$ cat config.mk
export PLATFORM = ihp-sg13g2
export DESIGN_NAME = alu
export DESIGN_NICKNAME = d
export VERILOG_FILES = /design/src/rtl/alu_pkg.sv /design/src/rtl/alu_cla32.sv /design/src/rtl/alu.sv
export SDC_FILE = /design/constraint.sdc
export NUM_CORES = 1
export LEC_CHECK = 0
export BUFFER_PORTS_ARGS = -buffer_cell sg13g2_buf_4
export CELL_PAD_IN_SITES_DETAIL_PLACEMENT = 1
export CELL_PAD_IN_SITES_GLOBAL_PLACEMENT = 1
export CORE_AREA = 20 20 139 166
export CTS_CLUSTER_SIZE = 4
export DETAILED_ROUTE_END_ITERATION = 10
export DIE_AREA = 0 0 159 186
export GPL_TIMING_DRIVEN = 0
export PLACE_DENSITY = 0.91
export SYNTH_ARGS = -nofsm -noshare
export SYNTH_HDL_FRONTEND = slang
export SYNTH_SLANG_ARGS = --single-unit
$ cat constraint.sdc
create_clock -name clk -period 3.4 [get_ports clk]
set_clock_uncertainty 0.1 [all_clocks]
set_input_delay 0.68 -clock clk [delete_from_list [all_inputs] [get_ports clk]]
set_output_delay 0.68 -clock clk [all_outputs]
set_load 0.005 [all_outputs]
$ cat src/rtl/alu_pkg.sv
// Shared constants and types for the 32-bit add/subtract unit.
// No logic; referenced by the adder and the top level.
// Operation encodings match the meaning of the sub input.
package alu_pkg;

    localparam int ALU_W = 32;

    typedef logic [ALU_W-1:0] word_t;

    localparam logic OP_ADD = 1'b0;
    localparam logic OP_SUB = 1'b1;

endpackage

$ cat src/rtl/alu_cla32.sv
// 32-bit two-level carry-lookahead adder with carry-into-MSB and carry-out.
// Purely combinational, zero latency.
// No flow control; outputs follow inputs.
module alu_cla32
    import alu_pkg::*;
(
    input  word_t x,
    input  word_t y,
    input  logic  cin,
    output word_t sum,
    output logic  c31,
    output logic  c32
);

    localparam int NGRP = ALU_W / 4;

    word_t             bp;
    word_t             bg;
    logic [NGRP-1:0]   gp;
    logic [NGRP-1:0]   gg;
    logic [NGRP:0]     gc;
    logic [ALU_W-1:0]  c;

    assign bp = x ^ y;
    assign bg = x & y;

    // Group propagate/generate for each 4-bit slice.
    always_comb begin
        gp = '0;
        gg = '0;
        for (int i = 0; i < NGRP; i++) begin
            gp[i] = bp[4*i+3] & bp[4*i+2] & bp[4*i+1] & bp[4*i];
            gg[i] = bg[4*i+3]
                  | (bp[4*i+3] & bg[4*i+2])
                  | (bp[4*i+3] & bp[4*i+2] & bg[4*i+1])
                  | (bp[4*i+3] & bp[4*i+2] & bp[4*i+1] & bg[4*i]);
        end
    end

    // Second-level lookahead: every group carry-in is a flat sum of products
    // of group generate/propagate terms and cin, not a ripple chain.
    always_comb begin
        logic acc;
        logic term;
        gc    = '0;
        gc[0] = cin;
        for (int j = 1; j <= NGRP; j++) begin
            acc = 1'b0;
            for (int k = 0; k < j; k++) begin
                term = gg[k];
                for (int m = k + 1; m < j; m++) term = term & gp[m];
                acc = acc | term;
            end
            term = cin;
            for (int m = 0; m < j; m++) term = term & gp[m];
            gc[j] = acc | term;
        end
    end

    // First-level lookahead: bit carries inside each group from its group carry-in.
    always_comb begin
        logic acc;
        logic term;
        c = '0;
        for (int i = 0; i < NGRP; i++) begin
            for (int k = 0; k < 4; k++) begin
                term = gc[i];
                for (int m = 0; m < k; m++) term = term & bp[4*i+m];
                acc = term;
                for (int n = 0; n < k; n++) begin
                    term = bg[4*i+n];
                    for (int m = n + 1; m < k; m++) term = term & bp[4*i+m];
                    acc = acc | term;
                end
                c[4*i+k] = acc;
            end
        end
    end

    assign sum = bp ^ c;
    assign c31 = c[ALU_W-1];
    assign c32 = gc[NGRP];

endmodule

$ cat src/rtl/alu.sv
// 32-bit add/subtract with signed or unsigned overflow flag, registered output.
// Latency 1 cycle, one operation accepted every cycle.
// No backpressure; async active-high reset clears the outputs immediately.
module alu
    import alu_pkg::*;
(
    input  logic  clk,
    input  logic  rst,
    input  word_t a,
    input  word_t b,
    input  logic  sign,
    input  logic  sub,
    output word_t p,
    output logic  overflow
);

    word_t b_eff;
    word_t sum;
    logic  c31;
    logic  c32;
    logic  ov_next;

    // Subtract is a + ~b + 1, so the carry-in doubles as the "+1".
    assign b_eff = (sub == OP_SUB) ? ~b : b;

    alu_cla32 u_cla (
        .x   (a),
        .y   (b_eff),
        .cin (sub),
        .sum (sum),
        .c31 (c31),
        .c32 (c32)
    );

    // Signed overflow: carry into and out of the MSB disagree. Unsigned: carry
    // for add, missing carry (borrow) for subtract.
    always_comb begin
        ov_next = 1'b0;
        if (sign) begin
            ov_next = c31 ^ c32;
        end else if (sub == OP_SUB) begin
            ov_next = ~c32;
        end else begin
            ov_next = c32;
        end
    end

    // Output register; reset discards any in-flight result.
    always_ff @(posedge clk or posedge rst) begin
        if (rst) begin
            p        <= '0;
            overflow <= 1'b0;
        end else begin
            p        <= sum;
            overflow <= ov_next;
        end
    end

endmodule

# [Word level (Yosys, flattened, before mapping)]
# Cells that the tools add are included.
# W data, S select, Z words.
[totals] ff_bits=33 latch_bits=0 ram_bits=0 romBits=0 output_inout_bits=33 word_cells=251 mem_count=0
[op_classes] add_sub_neg=0 multipliers=0 div_mod_pow=0 magnitude_cmp=0 n_eq_ne=0 n_shift=0 muxes=3 n_bitwise=246 n_reduce_logical=0
[ops] operator="$and A1 B1 Y1" n=132
[ops] operator="$or A1 B1 Y1" n=108
[ops] operator="$xor A32 B32 Y32" n=2
[ops] operator="$and A32 B32 Y32" n=1
[ops] operator="$mux W32" n=1
[ops] operator="$not A32 Y32" n=1
[ops] operator="$mux W1" n=2
[ops] operator="$not A1 Y1" n=1
[ops] operator="$xor A1 B1 Y1" n=1

# [Longest topological paths before layout]
# Gate-level depths: netlist of the first run.
[logic_depth] depth_word=28 depth_mapped=19

# [Cells and area by module]
# From an unflattened synthesis of the first run, not the netlist that was laid out.
[hier_totals] cells_unflattened=347 hier_area_um2=5163.6
[by_module_without_submodules] mod="alu_cla32" instances=1 cells_each=275 area_each_um2=2928.3
[by_module_without_submodules] mod="alu" instances=1 cells_each=72 area_each_um2=2235.3

# [Least setup slack after synthesis of the first run]
# No wires, ideal clock.
[synth_path] kind="in2reg" start="input b[21]" end="register overflow" setup_time_ps=127 arrival_ps=2687 required_ps=3173 slack_ps=485 cell_stages=17 n_path_buf=3 path_cell_list="buf_2 > xor2_1 > mux2_1 > nor3_1 > or4_1 > o21ai_1 > a221oi_1 > a221oi_1 > buf_4 > a221oi_1 > a21oi_1 > o21ai_1 > and4_1 > buf_8 > or4_1 > and4_1 > nand3_1"
[synth_via] elab_chain_len=22
[synth_rtl] item="start: declaration" line="alu.sv:10" text="input word_t b,"
[synth_rtl] item="$not A32 Y32" line="alu.sv:24" text="assign b_eff = (sub == OP_SUB) ? ~b : b;"
[synth_rtl] item="$mux W32 (*)" line="alu.sv:24"
[synth_rtl] item="$xor A32 B32 Y32" line="alu_cla32.sv:24" text="assign bp = x ^ y;"
[synth_rtl] item="$and A1 B1 Y1" line="alu_cla32.sv:32, alu_cla32.sv:36"
[synth_rtl] item="$and A1 B1 Y1" line="alu_cla32.sv:32" text="gp[i] = bp[4*i+3] & bp[4*i+2] & bp[4*i+1] & bp[4*i];"
[synth_rtl] item="$and A1 B1 Y1 (2 in a row)" line="alu_cla32.sv:51" text="for (int m = k + 1; m < j; m++) term = term & gp[m];"
[synth_rtl] item="$or A1 B1 Y1 (6 in a row)" line="alu_cla32.sv:52" text="acc = acc | term;"
[synth_rtl] item="$or A1 B1 Y1" line="alu_cla32.sv:56" text="gc[j] = acc | term;"
[synth_rtl] item="$and A1 B1 Y1 (3 in a row)" line="alu_cla32.sv:68" text="for (int m = 0; m < k; m++) term = term & bp[4*i+m];"
[synth_rtl] item="$or A1 B1 Y1 (3 in a row)" line="alu_cla32.sv:73" text="acc = acc | term;"
[synth_rtl] item="$xor A1 B1 Y1" line="alu.sv:40" text="ov_next = c31 ^ c32;"
[synth_rtl] item="$mux W1 (*)" line="alu.sv:39" text="if (sign) begin"
[synth_rtl] item="net ov_next" line="alu.sv:21" text="logic ov_next;"
[synth_rtl] item="end signal: assignment" line="alu.sv:55" text="overflow <= ov_next;"
[synth_rtl] item="end: declaration" line="alu.sv:14" text="output logic overflow"
# The timed path passes the listed nets; every way through them passes the cells marked *.

# [Final worst setup path of the first run]
[layout_path] start="input sub" end="register overflow"
[layout_via] elab_chain_len=27
[layout_rtl] item="start: declaration" line="alu.sv:12" text="input logic sub,"
[layout_rtl] item="$mux W32" line="alu.sv:24"
[layout_rtl] item="$xor A32 B32 Y32 / $and A32 B32 Y32 (equally long branches)" line="alu_cla32.sv:24, alu_cla32.sv:25"
[layout_rtl] item="$and A1 B1 Y1 (on tied branches)"
[layout_rtl] item="$or A1 B1 Y1, or another cell as far along" line="alu_cla32.sv:34" text="| (bp[4*i+3] & bg[4*i+2])"
[layout_rtl] item="$or A1 B1 Y1 / $and A1 B1 Y1 (equally long branches)" line="alu_cla32.sv:35, alu_cla32.sv:36"
[layout_rtl] item="$or A1 B1 Y1" line="alu_cla32.sv:36" text="| (bp[4*i+3] & bp[4*i+2] & bp[4*i+1] & bg[4*i]);"
[layout_rtl] item="$and A1 B1 Y1 (6 in a row)" line="alu_cla32.sv:51"
[layout_rtl] item="$or A1 B1 Y1 (6 in a row)" line="alu_cla32.sv:52"
[layout_rtl] item="$or A1 B1 Y1" line="alu_cla32.sv:56"
[layout_rtl] item="$and A1 B1 Y1 (3 in a row)" line="alu_cla32.sv:68"
[layout_rtl] item="$or A1 B1 Y1 (3 in a row)" line="alu_cla32.sv:73"
[layout_rtl] item="$xor A1 B1 Y1" line="alu.sv:40"
[layout_rtl] item="$mux W1 (*)" line="alu.sv:39"
[layout_rtl] item="net ov_next" line="alu.sv:21"
# Marks and branches as above.

==> impl_metrics.py, run 1 <==
metrics = {
    "cts": {
        "cts_made_buffers": 9,
        "cts.sinks": 33,
        "cts.clk_slew.worst_paths_ns": 0.03,
        "holdBufCountCts": 0,
        "htree_levels": 3,
        "tritoncts": "built",
        "root_buffer": "buf_8",
        "clockBufferDepth": 2,
    },
    "finish": {
        "multi_input_area_um2": 4760,
        "fin_nets": 748,
        "antennaDiodeCount": 0,
        "drive_gt1_share_pct": 17.8,
        "area.sequential_um2": 1620,
        "fin_cells": 685,
        "fillers": 1231,
        "final_area_um2": 8730,
        "area_growth_pct": 22.5,
    },
    "synth": {
        "ys_warn_count": 1,
        "syn_nets": 635,
        "synth-seq-cells": 33,
        "netlist-cell-type-count": 32,
        "ys_seq_area_share_pct": 22.7,
        "syn_inst": 567,
        "synth_flop_cell": "dfrbpq_1",
        "netlist_area_um2": 7130,
        "postSynthAreaPerCell_um2": 12.6,
    },
    "grt": {
        "antenna_found_initial": 0,
        "grt_pass1_vias": 4316,
        "overflow": 0,
        "grt_util_all_layers_pct": 9.02,
        "grt_max_degree": 9,
        "grt_pass1_wl_mm": 30.2,
    },
    "die": {
        "rows": 37,
        "core_area_um2": 16600,
        "die_h_um": 186,
        "die_w_um": 159,
        "start_util_pct": 43.0,
        "die_area_um2": 29600,
        "ios": 101,
        "tap_cells": 0,
    },
    "setup_path": {
        "critPathKind": "input pin to flip-flop",
        "crit_family": "simple AND/OR/NAND/NOR gates",
        "cp_num_buf_inv": 10,
        "cp_max_fo": 8,
        "critical_path_required_ns": 3.34,
        "arrival_ns": 3.25,
        "start_kind": "input pin",
        "worstSetupStartpoint": "sub",
        "crit_chain": "buf_8, buf_4, buf_8, buf_8, buf_2, buf_4, nor4_1, nand2b_2, and4_1, nand2_2, a21oi_2, a221oi_1, buf_4, buf_4, a221oi_1, buf_2, a21oi_1, o21ai_1, and4_1, buf_8, or4_1, and4_1, nand3_1",
        "end_kind": "flip-flop",
        "crit_slowest_cell": "nor4_1",
        "cpPeakStageDelay_ns": 0.21,
    },
    "drt": {
        "dr.pass1.iters": 4,
        "wire_per_inst_um": 29.3,
        "via_count": 4431,
        "routed_wl_mm": 20.0,
        "vias_per_cell": 6.47,
        "drt_iter0_markers": 273,
        "route.detailed.drc": 0,
        "antenna_left": 0,
    },
    "timing": {
        "finalSetupViolations": 0,
        "drv_fanout": 0,
        "tightest_slew_ns": 0.352,
        "layout_min_cycle_time_ns": 3.31,
        "drv_slew": 0,
        "fmax_mhz": 303,
        "min_period_over_period_pct": 97.2,
        "final_hold_viol_count": 0,
        "maxSlewHeadroom_pct": 86.0,
    },
    "pwr": {
        "p_leak_nw": 471,
        "ir_worst_vdd_v": 0.00311,
        "p_per_area_nw_per_um2": 178,
    },
    "run": {
        "maxCapViolations": 0,
    },
    "placement": {
        "dpl_cell_area_um2": 8240,
        "gp_congestion": 0.550,
        "place.detailed.hpwl_mm": 16.0,
        "io_buffers": 65,
        "dpl.cell_count": 656,
    },
    "worst_hold_path": {
        "hold_class": "input pin to flip-flop",
        "min_from": "a[0]",
    },
    "run_status": {
        "status": "completed",
    },
}
==> sequential cells by signal, summed over array words and instances, names as in the netlist <==
signal    flops
overflow      1
p            32
==> cells by family (layout without fill, tap and decap cells) <==
family / count (synthesis) / count (layout) / synth area share (%)
multiplexers: 4 / 4 / 1.02
AND/OR/NAND/NOR: 216 / 216 / 27.9
AO/OA/AOI/OAI: 135 / 135 / 19.3
buffers and inverters: 90 / 208 / 10.9
flip-flops: 33 / 33 / 22.7
XOR/XNOR: 89 / 89 / 18.1
==> layout make-up <==
type                    count  share of cell area [%]
multi-input cells         444                    54.6
flip-flops and latches     33                    18.5
repair buffers            102                    15.0
plain buffers              54                    6.78
clock buffers               9                    2.43
inverters                  36                    2.25
clock inverters             7                   0.437
==> worst paths after layout <==
kind                       slack, ns        to  cells past startpoint
min in group asynchronous       0.80     p[27]                      3
worst max-delay path            0.09  overflow                     23
worst min-delay path            0.61      p[0]                      2
max in group asynchronous       1.78      p[6]                      5
==> power by group <==
part	total (mW)	switching [mW]	internal (mW)
Combinational	0.553	0.266	0.287
Sequential	0.676	0.0212	0.655
Clock	0.328	0.127	0.200
Total	1.56	0.414	1.14
==> cell usage after synthesis, types with 6 or more instances <==
cell type	n	share of area, %
or2_1	8	1.0
xor2_1	23	4.7
nand3_1	20	2.5
a22oi_1	11	1.7
buf_1	25	2.5
inv_1	36	2.7
or4_1	6	1.2
xnor2_1	66	13
nand2b_1	20	2.5
and2_1	11	1.4
buf_4	8	1.6
or3_1	7	1.2
nor2b_1	19	2.4
and4_1	8	1.6
a21o_1	11	2.0
a221oi_1	16	3.3
buf_2	16	2.0
nor2_1	32	3.3
o21ai_1	53	6.7
nor3_1	23	2.9
a21oi_1	43	5.5
nand4_1	8	1.2
nand2_1	39	4.0
dfrbpq_1	33	23
==> cells in the final DEF (no fill, tap or decap), types with 16 or more instances in the layout <==
cell type	netlist	layout
nor3_1	23	23
inv_1	36	43
a221oi_1	16	16
nand3_1	20	20
nand2_1	39	38
buf_1	25	50
xor2_1	23	23
xnor2_1	66	66
a21oi_1	43	41
nand2b_1	20	19
buf_2	16	19
buf_4	8	78
dfrbpq_1	33	33
buf_8	4	17
nor2b_1	19	19
o21ai_1	53	53
nor2_1	32	32
==> stage by stage <==
step                setup WS, ns  hold slack [ns]  total power, mW  util, %  TNS, ns
floorplan                  0.485            0.723            0.968        -        0
global placement          0.0808            0.777             1.18     48.7        0
detailed placement        -0.656            0.790             1.21     49.7    -2.62
CTS                      0.00784            0.606             1.55     51.6        0
global route             -0.0705            0.620             1.64     52.6  -0.0705
finish                    0.0948            0.615             1.56     52.6        0
==> per-layer routing <==
layer   part of all wire [%]  vias up  wire length [um]  global-route usage, %
Metal1                     -     2195                 -                      -
Metal3                    38      184              7700                   12.2
Metal5                     0        -                 0                      0
Metal2                    54     2052             10800                   24.8
Metal4                   7.5        0              1490                  0.882
==> what timing repair did <==
| item | 4_1_cts | 5_1_grt |
|---|---|---|
| gates resized for setup | 11 | 17 |
| setup buffers | 5 | 8 |
| setup endpoints to repair | 5 | 3 |
| pin swaps | 4 | 21 |
Note: power is estimated with default switching activity, not from simulation.
==> run 2: changes to the inputs <==
CORE_AREA = 20 20 145 173   (was 20 20 139 166)
DIE_AREA = 0 0 165 193   (was 0 0 159 186)
PLACE_DENSITY = 0.87   (was 0.91)
clock period = 3 ns   (was 3.4 ns; I/O delays follow)
==> run 2 against run 1 <==
- the run now ends with negative setup slack unresolved
- sequential power is 13% higher
- critical path depth is 6 higher
- sequential cell count unchanged
- utilization is 0.22 points higher
- clock-buffer cell count is the same
- worst setup slack got worse by 0.35 ns
- critical path type unchanged
- global-route usage up 0.40 points
- die area rose by 7.7%
- largest power group unchanged
- non-clock buffer count up 82
- wire length rose by 19%
- design area up 11%
- total power up 20%
==> impl_metrics.py, run 2 (same netlist as run 1, synthesis figures left out) <==
metrics = {
    "run_status": {
        "status": "complete, but fails checks",
        "violations": "negative setup slack",
    },
    "die": {
        "ios": 101,
        "start_util_pct": 38.7,
        "die_h_um": 193,
        "die_w_um": 165,
        "core_area_um2": 18400,
        "die_area_um2": 31800,
        "rows": 39,
        "tap_cells": 0,
    },
    "grt": {
        "use_metal3_pct": 12.0,
        "use_metal4_pct": 1.41,
        "grt_max_degree": 9,
        "grt_pass1_vias": 4558,
        "overflow": 0,
        "grt_util_metal2_pct": 26.0,
        "grt_util_all_layers_pct": 9.42,
        "grt_pass1_wl_mm": 33.3,
        "antenna_found_initial": 0,
        "grt_most_used_layer": "Metal2",
    },
    "drt": {
        "drt_iter0_markers": 420,
        "dr.pass1.iters": 5,
        "vias_per_cell": 6.43,
        "wire_per_inst_um": 31.1,
        "routed_wl_mm": 23.8,
        "antenna_left": 0,
        "route.detailed.drc": 0,
        "via_count": 4928,
    },
    "cts": {
        "cts.clk_slew.worst_paths_ns": 0.03,
        "holdBufCountCts": 0,
        "cts_made_buffers": 9,
        "tritoncts": "built",
        "clockBufferDepth": 2,
        "root_buffer": "buf_8",
        "cts.sinks": 33,
        "htree_levels": 3,
    },
    "timing": {
        "drv_slew": 0,
        "finalSetupViolations": 10,
        "tightest_slew_ns": 0.329,
        "finalWorstSetupSlack_ns": -0.258,
        "grt_setup_unrepaired": "true",
        "layout_min_cycle_time_ns": 3.26,
        "final_hold_viol_count": 0,
        "fmax_mhz": 307,
        "min_period_over_period_pct": 109,
        "drv_fanout": 0,
        "maxSlewHeadroom_pct": 86.9,
    },
    "finish": {
        "top_regs": "p (32), overflow (1)",
        "drive_gt1_share_pct": 21.3,
        "post-route-util_pct": 52.9,
        "antennaDiodeCount": 0,
        "fin_nets": 830,
        "largest_reg_flops": 32,
        "regMostFlops": "p",
        "area_growth_pct": 36.4,
        "layout_common_cells": "buf_1 (113), buf_4 (71), xnor2_1 (66)",
        "final_common_cell": "buf_1",
        "final_area_um2": 9720,
    },
    "setup_path": {
        "critPathKind": "input pin to flip-flop",
        "path_depth": 29,
        "crit_family": "buffers and inverters",
        "arrival_ns": 3.21,
        "cp_max_fo": 5,
        "crit_slowest_cell": "or3_1",
        "cpPeakStageDelay_ns": 0.22,
        "critical_path_required_ns": 2.96,
        "cpMostUsedCell": "buf_1",
        "start_kind": "input pin",
        "cp_num_buf_inv": 19,
        "worstSetupStartpoint": "a[7]",
        "end_kind": "flip-flop",
    },
    "worst_hold_path": {
        "hold_class": "input pin to flip-flop",
        "min_from": "a[0]",
        "min_path_cells": 2,
    },
    "placement": {
        "pre_cts_slack_ns": -0.920,
        "place.detailed.hpwl_mm": 16.3,
        "gp_congestion": 0.500,
        "io_buffers": 65,
        "dpl_cell_area_um2": 8240,
    },
    "pwr": {
        "p_leak_nw": 526,
        "p_per_area_nw_per_um2": 192,
        "ir_worst_vdd_v": 0.00555,
    },
    "run": {
        "maxCapViolations": 0,
    },
}
[run 2: cell types whose count changed in the layout (fill, tap and decap cells not counted), sizes merged]
cell and change:
buf +82
[run 2: path summary, 6_finish.rpt]
path	slack [ns]	end
worst max-delay path	-0.26	p[11]
worst min-delay path	0.53	p[0]
max in group asynchronous	1.55	p[0]
min in group asynchronous	0.81	p[29]
[run 2: repair_timing]
| item | CTS | global route |
|---|---|---|
| pin swaps | 20 | 32 |
| cloned | 0 | 0 |
| setup endpoints to repair | 20 | 12 |
| setup buffers | 58 | 57 |
| resized for setup | 37 | 47 |
[run 2: final cells by class]
cell class              instances  area (um^2)
multi-input cells             444         4870
clock buffers                   9          212
fillers                      1357         8670
inverters                      36          198
clock inverters                 7         38.1
repair buffers                186         2150
flip-flops and latches         33         1620
plain buffers                  52          644
[run 2: report_power, final]
group,switching (mW),internal [mW]
clock network,0.153,0.227
registers,0.0230,0.742
logic,0.342,0.383
[run 2: through the flow]
stage / setup TNS (ns) / instances / hold slack [ns] / total power [mW]
finish: -1.13 / 767 / 0.530 / 1.87
global placement: -0.417 / 632 / 0.696 / 1.34
detailed placement: -9.40 / 656 / 0.711 / 1.38
global route: -2.72 / 767 / 0.535 / 1.96
CTS: 0 / 729 / 0.519 / 1.80
floorplan: 0 / 567 / 0.643 / 1.10
[run 2: routing by layer]
| layer | wire, um | part of all wire (%) |
|---|---|---|
| Metal2 | 13300 | 56 |
| Metal3 | 8280 | 35 |
| Metal4 | 2200 | 9.2 |
| Metal5 | 59 | 0.25 |
==> run 3: changes to the inputs <==
CORE_AREA = 20 20 129 154   (was 20 20 145 173)
DIE_AREA = 0 0 149 174   (was 0 0 165 193)
SKIP_LAST_GASP = 1   (was unset)
SYNTH_HIERARCHICAL = 1   (was unset)
==> run 3 against run 2 <==
- the flow now finishes without violations
- maximum frequency up 15%
- total power shrank 13%
- wire length fell by 47%
- worst hold slack got worse by 0.093 ns
- die area is 19% lower
- synthesized cell count down 39%
- clock-buffer cell count unchanged
==> impl_metrics.py, run 3 <==
metrics = {
    "run_status": {
        "status": "completed",
    },
    "finish": {
        "area_growth_pct": 34.8,
        "layout_common_cells": "buf_4 (109), xor2_1 (55), xnor2_1 (42)",
        "drive_gt1_share_pct": 25.5,
        "largest_reg_flops": 32,
        "fin_nets": 549,
        "fillers": 989,
        "antennaDiodeCount": 0,
        "regMostFlops": "p",
        "final_common_cell": "buf_4",
        "top_regs": "p (32), overflow (1)",
    },
    "setup_path": {
        "critical_path_required_ns": 3.00,
        "start_kind": "input pin",
        "cp_max_fo": 8,
        "crit_chain": "buf_4, buf_16, buf_8, buf_2, xor2_1, xor2_1, inv_1, a221oi_1, or4_1, nand4_1, a21oi_2, o21ai_1, nor2_1, a21oi_2, inv_2, mux2_1, xor2_1",
        "cpPeakStageDelay_ns": 0.26,
        "arrival_ns": 2.84,
        "cpMostUsedCell": "xor2_1",
        "end_kind": "flip-flop",
        "critPathKind": "input pin to flip-flop",
        "crit_slowest_cell": "a221oi_1",
    },
    "timing": {
        "drv_fanout": 0,
        "grt_setup_unrepaired": "true",
        "final_hold_viol_count": 0,
        "drv_slew": 0,
        "finalSetupViolations": 0,
        "min_period_over_period_pct": 94.8,
        "fmax_mhz": 352,
        "maxSlewHeadroom_pct": 89.6,
        "layout_min_cycle_time_ns": 2.84,
        "tightest_slew_ns": 0.260,
        "setup_tns_ns": 0,
    },
    "die": {
        "die_h_um": 174,
        "ios": 101,
        "core_area_um2": 13900,
        "die_w_um": 149,
        "rows": 34,
        "die_area_um2": 25900,
        "start_util_pct": 37.0,
        "tap_cells": 0,
    },
    "synth": {
        "ys_seq_area_share_pct": 31.3,
        "synth-seq-cells": 33,
        "ys_warn_count": 4,
        "postSynthAreaPerCell_um2": 14.9,
        "synth.most_common_cell": "xor2_1",
        "synth_flop_cell": "dfrbpq_1",
        "netlist-cell-type-count": 28,
        "yosysTopAreaCell": "dfrbpq_1",
        "netlist_area_um2": 5160,
        "synth_area_leaders": "dfrbpq_1 (31%), xor2_1 (15%), xnor2_1 (12%), o21ai_1 (4.6%), a21oi_1 (3.5%)",
        "syn_inst": 347,
        "synth.top_cell.area_share_pct": 31.3,
        "yosys-top-cells-count": "xor2_1 (55), xnor2_1 (42), dfrbpq_1 (33)",
        "syn_nets": 415,
    },
    "grt": {
        "grt_max_degree": 9,
        "grt_pass1_wl_mm": 19.7,
        "grt_pass1_vias": 2957,
        "grt_util_all_layers_pct": 6.66,
        "antenna_found_initial": 0,
        "overflow": 0,
    },
    "drt": {
        "drt_iter0_markers": 136,
        "route.detailed.drc": 0,
        "dr.pass1.iters": 4,
        "routed_wl_mm": 12.7,
        "antenna_left": 0,
        "wire_per_inst_um": 26.1,
        "vias_per_cell": 5.77,
        "via_count": 2805,
    },
    "worst_hold_path": {
        "hold_class": "input pin to flip-flop",
    },
    "cts": {
        "root_buffer": "buf_4",
        "clockBufferDepth": 2,
        "htree_levels": 3,
        "cts_made_buffers": 9,
        "tritoncts": "built",
        "cts.clk_slew.worst_paths_ns": 0.04,
        "cts.sinks": 33,
    },
    "placement": {
        "io_buffers": 100,
        "place.detailed.hpwl_mm": 10.8,
        "gp_congestion": 0.523,
    },
    "pwr": {
        "p_per_area_nw_per_um2": 234,
        "p_total_mw": 1.63,
        "p_leak_nw": 436,
        "ir_worst_vdd_v": 0.00242,
    },
    "run": {
        "maxCapViolations": 0,
    },
}
-- run 3: cells by family (layout without fill, tap and decap cells) --
kind of cell,count (synthesis),after routing,synth area share (%)
and+or+nand+nor,118,118,20.8
xor gates and xnor gates,97,97,27.3
AOI/OAI and AO/OA,76,76,15.8
DFF,33,33,31.3
buffers and inverters,22,161,4.53
muxes,1,1,0.351
-- run 3: where the power goes --
part           total (mW)  internal (mW)  switching [mW]
Sequential          0.802          0.775          0.0270
Clock               0.232          0.117           0.115
Combinational       0.593          0.330           0.262
-- run 3: critical path, delay by kind of cell --
family	cells	cell delay, ns
muxes	1	0.10
and+or+nand+nor	3	0.45
AOI/OAI and AO/OA	4	0.61
buffers and inverters	6	0.50
xor gates and xnor gates	3	0.57
-- run 3: routing by layer --
layer | track usage, % | vias to the layer above | share of wire (%) | routed length, um
Metal3 | 9.74 | 29 | 41 | 5170
Metal2 | 17.8 | 1277 | 58 | 7370
Metal5 | 0 | - | 0 | 0
Metal4 | 0 | 0 | 1.1 | 145
Metal1 | - | 1499 | - | -
-- run 3: cell type report --
class                   count  area, um^2  share of cell area [%]
clock buffers               9         131                    1.88
inverters                  17        94.3                    1.36
flip-flops and latches     33        1620                    23.2
clock inverters             7        38.1                   0.547
plain buffers               5         140                    2.01
repair buffers            123        1630                    23.4
multi-input cells         292        3310                    47.6
-- run 3: stage by stage --
step	util [%]	instances	hold slack (ns)	worst slack, ns	instance area (um^2)
2_1_floorplan	-	347	0.584	0.392	5160
3_3_place_gp	47.4	447	0.664	-0.0565	6620
3_5_place_dp	47.9	455	0.667	-0.439	6670
4_1_cts	49.6	480	0.428	0.0186	6910
5_1_grt	49.9	486	0.422	-0.0255	6960
6_report	49.9	486	0.436	0.156	6960
-- run 3: path summary, 6_finish.rpt --
path / slack [ns] / endpoint / from / depth (start not counted)
setup / recovery: 0.16 / overflow / sub / 17
min in group asynchronous: 0.66 / p[30] / rst / 3
max in group asynchronous: 1.55 / overflow / rst / 5
hold / removal: 0.44 / p[0] / a[0] / 2
-- run 3: repair_timing --
action | CTS | global route
resized for setup | 1 | 2
pin swaps | 4 | 5
setup endpoints to repair | 2 | 5
hold buffers | 0 | 0
setup buffers | 9 | 6
